[config.mk]
export PLATFORM = ihp-sg13g2
export DESIGN_NAME = register_file
export DESIGN_NICKNAME = d
export VERILOG_FILES = /design/src/rtl/register_file.sv
export SDC_FILE = /design/constraint.sdc
export NUM_CORES = 2
export LEC_CHECK = 0
export BUFFER_PORTS_ARGS = -buffer_cell sg13g2_buf_2
export CORE_MARGIN = 30
export CORE_UTILIZATION = 40
export CTS_BUF_LIST = sg13g2_buf_4
export DETAILED_ROUTE_END_ITERATION = 16
export PLACE_DENSITY_LB_ADDON = 0.25
export SLEW_MARGIN = 5
export SYNTH_ARGS = -nofsm -noshare
export SYNTH_HDL_FRONTEND = slang
export SYNTH_SLANG_ARGS = --single-unit
[constraint.sdc]
create_clock -name CLK -period 2.4 [get_ports CLK]
set_clock_uncertainty 0.15 [all_clocks]
set_input_delay 0.48 -clock CLK [delete_from_list [all_inputs] [get_ports CLK]]
set_output_delay 0.48 -clock CLK [all_outputs]
set_load 0.01 [all_outputs]
[src/rtl/register_file.sv]
// 32 x XLEN RISC-V integer register file: two combinational read ports, one synchronous write port, x0 hardwired to zero.
// Optional macro REGFILE_BYPASS_EN adds a write-first bypass from WD3 to each read port.
module register_file #(
  parameter int XLEN   = 32,
  parameter int ADDR_W = 5
) (
  input  logic              CLK,
  input  logic              CLR,
  input  logic              WE3,
  input  logic [ADDR_W-1:0] A1,
  input  logic [ADDR_W-1:0] A2,
  input  logic [ADDR_W-1:0] A3,
  input  logic [XLEN-1:0]   WD3,
  output logic [XLEN-1:0]   RD1,
  output logic [XLEN-1:0]   RD2
);

  localparam int NREGS = 2 ** ADDR_W;

  // x0 has no storage; the array starts at index 1
  logic [XLEN-1:0] regs_q [1:NREGS-1];
  logic [XLEN-1:0] regs_d [1:NREGS-1];

  always_comb begin
    regs_d = regs_q;
    if (WE3 && (A3 != '0)) begin
      regs_d[A3] = WD3;
    end
  end

  always_ff @(posedge CLK or negedge CLR) begin
    if (!CLR) begin
      for (int i = 1; i < NREGS; i++) begin
        regs_q[i] <= '0;
      end
    end else begin
      regs_q <= regs_d;
    end
  end

  // While CLR is low the array is already cleared, so reads naturally return zero
  always_comb begin
    RD1 = '0;
    if (A1 != '0) begin
      RD1 = regs_q[A1];
    end
`ifdef REGFILE_BYPASS_EN
    if (CLR && WE3 && (A3 != '0) && (A1 == A3)) begin
      RD1 = WD3;
    end
`endif
  end

  always_comb begin
    RD2 = '0;
    if (A2 != '0) begin
      RD2 = regs_q[A2];
    end
`ifdef REGFILE_BYPASS_EN
    if (CLR && WE3 && (A3 != '0) && (A2 == A3)) begin
      RD2 = WD3;
    end
`endif
  end

endmodule

==> reports/summary.txt <==
Fin cells: 5302
Footprint of the multi-input gates: 44540 um^2
Tap cells: 0
DP Wirelength: 214400 um
Hold endpoint: regs_q[927]
Worst-skew pair later-pin latency: 0.67 ns
Via density: 7.477
CP required: 1.77 ns
Startpoint types: flop
Max-slew headroom: 77.78%
Largest net degree at the start of global routing: 17
HP Class: primary input to flop
Worst VDD drop: 0.007708 V
Failing checks: fanout limit, setup timing
Status: complete, but fails checks
CP Cell Sequence: mux2_1 -> a22oi_1 -> o21ai_1 -> a22oi_1 -> nand3_1 -> buf_4 -> buf_8
Initial antenna violation count: 11
Routed length per placed instance: 53.64 um
Hold Path Origin: A3[0]
Setup Viol. Count Final: 7
R2R setup slack: 1.68 ns
Most instantiated cells after synthesis: mux2_1 (1137), dfrbpq_1 (992), mux4_1 (340)
# DRC: 0
Register area: 49110 um^2
Post-DRT Antenna Nets: 0
WP buf/inv: 2
Synth area leader: dfrbpq_1
Sink Count: 992
Final max-slew violation count: 0
Fin crit share: 106.4%
Slowest stage delay, CP: 0.31 ns
Max-fanout violation count: 1
Detailed-route via count: 39640
Rows: 133
Vias in the first global route: 41410
Final worst setup slack: -0.1540 ns
Fin. Hold Viols: 0
Largest reg by FF count: regs_q
Die Y: 563.8 um
Max reg flops: 992
Post-Synthesis Cell Area: 101500 um^2
Reg2Reg Depth: 3
Cells after synthesis: 4072
GRT Total Usage: 11.17%
R2r endpoint: regs_q[858]
Max_cap viols: 0
GRT overflow: 0
Power Density: 382.5 nW/um^2
Fin Hold WS: 0.1401 ns
Top-Level Pins: 114
Synth Net Count: 4122
Crit path kind: flop to primary output
Yosys warnings: 1
Fin crit period: 2.554 ns
Worst-margin pin slew: 0.5572 ns
Post-layout nets: 5224
Port Buf Inserts: 113
Origin of the critical flop-to-flop path: regs_q[858]
Critical path fanouts, max: 2
DR pass1 iterations: 5
FMAX: 0.3915 GHz
Share of cells above drive strength 1: 26.51%
Htree depth: 5
Most used cell, CP: a22oi_1
Die width: 563.8 um
Worst path slowest cell: nand3_1
Avg Cell Area, Syn: 24.93 um^2
Initial core utilization: 40.11%
Post-synth top area share: 47.87%
DIE AREA: 317900 um^2
Kind of cell adding the most delay to the critical path: compound AO/OA/AOI/OAI gates
Core box area: 253100 um^2
RePlAce Congestion: 0.5085
Placed cell areas: 107600 um^2
Largest regs: regs_q x992
Sequential element share of the synthesized area: 47.87%
Layout filler cell count: 14100
Worst-path clk slew: 0.05 ns
Global-route wire length before repair: 390000 um
Final wirelength: 284400 um
P&R area growth vs syn: 13.83%
1st-iter DRT viols: 2589
Clock root cell: buf_4
Synth cell types: 36
CP endpoint kind: primary output
Max clock buf depth: 4
CTS tree: built
Main synth FF type: dfrbpq_1
Num CTS Buffers: 228
Count leader, synth: mux2_1
Cell area after layout: 115600 um^2
Crit path arrival time: 1.92 ns
Placed Instances: 4800
Lkg Pwr: 9.509 uW
Area contributors post-synth: dfrbpq_1 (48%), mux2_1 (20%), mux4_1 (13%)
Hold path cells: 4
RSZ-0062 raised after global routing: true
Seq cells post-synth: 992
cells in the final DEF, fill, tap and decap left out, drive strengths merged:
cell type    instances
buf               1588
mux2              1139
dfrbpq             992
mux4               340
o21ai              264
nand2b             212
a22oi              172
nor2               130
inv                125
nand2               57
a221oi              44
nand4               37
nor4                36
dlygate4sd3         33
nand3               29
or2                 29
a21o                18
nor2b               18
nand3b              13
and2                 9
nor3                 9
and3                 3
a21oi                3
antennanp            2
worst max path at each step:
stage	cells after the start	slack, ns	start	endpoint
2_1_floorplan	6	0.46	A1[2]	RD1[3]
6_report	7	-0.15	regs_q[922]	RD2[26]
3_5_place_dp	12	-0.45	A1[1]	RD1[24]
4_1_cts	7	-0.21	regs_q[922]	RD2[26]
3_3_place_gp	12	-0.33	A1[0]	RD1[24]
5_1_grt	7	-0.32	regs_q[922]	RD2[26]
cells by family (layout without fill, tap and decap cells):
logic type,Yosys count,count (layout),synth area share (%)
flip-flops,992,992,47.87
buffers and inverters,518,1746,8.608
other,0,2,0
multiplexers,1479,1479,33.12
AND/OR/NAND/NOR,582,582,5.321
AO/OA/AOI/OAI,501,501,5.078
tightest hold or removal path, stage by stage:
cell,delay (ns)
buf_2,0.08
nand3_1,0.07
buf_1,0.15
mux2_1,0.15
metrics by stage:
stage	TNS [ns]	utilization (%)	setup WS, ns	power [uW]
floorplan	0	-	0.4615	32610
global route	-5.425	45.65	-0.3202	45490
global placement	-4.605	42.50	-0.3267	35080
detailed placement	-5.421	42.51	-0.4473	35150
finish	-0.4576	45.65	-0.1540	44200
CTS	-1.050	45.08	-0.2064	43570
power breakdown:
part | internal [uW] | switching [uW]
logic | 4560 | 2830
registers | 26700 | 1670
clock network | 3890 | 4580
final cells by class:
cell class / instances / share of cell area (%)
sequential: 992 / 42.50
antenna: 2 / 0.009420
inverter: 10 / 0.05966
clock inverter: 115 / 0.6390
multi-input combinational: 2562 / 38.54
clock buffer: 241 / 3.027
timing repair buffer: 1380 / 15.22
metal layers:
layer	track usage, %	vias to the layer above	wire length [um]
Metal1	-	18710	-
Metal2	25.01	19800	136400
Metal3	19.78	1110	138000
Metal4	0.3166	27	9778
Metal5	0	-	235
what timing repair did:
action,CTS,global route
endpoints found under the setup margin,49,64
setup buffers,52,66
resized for setup,230,280
hold endpoints to repair,364,0
pin swaps,64,145
hold buffers,33,0
(Power assumes the default switching activity.)
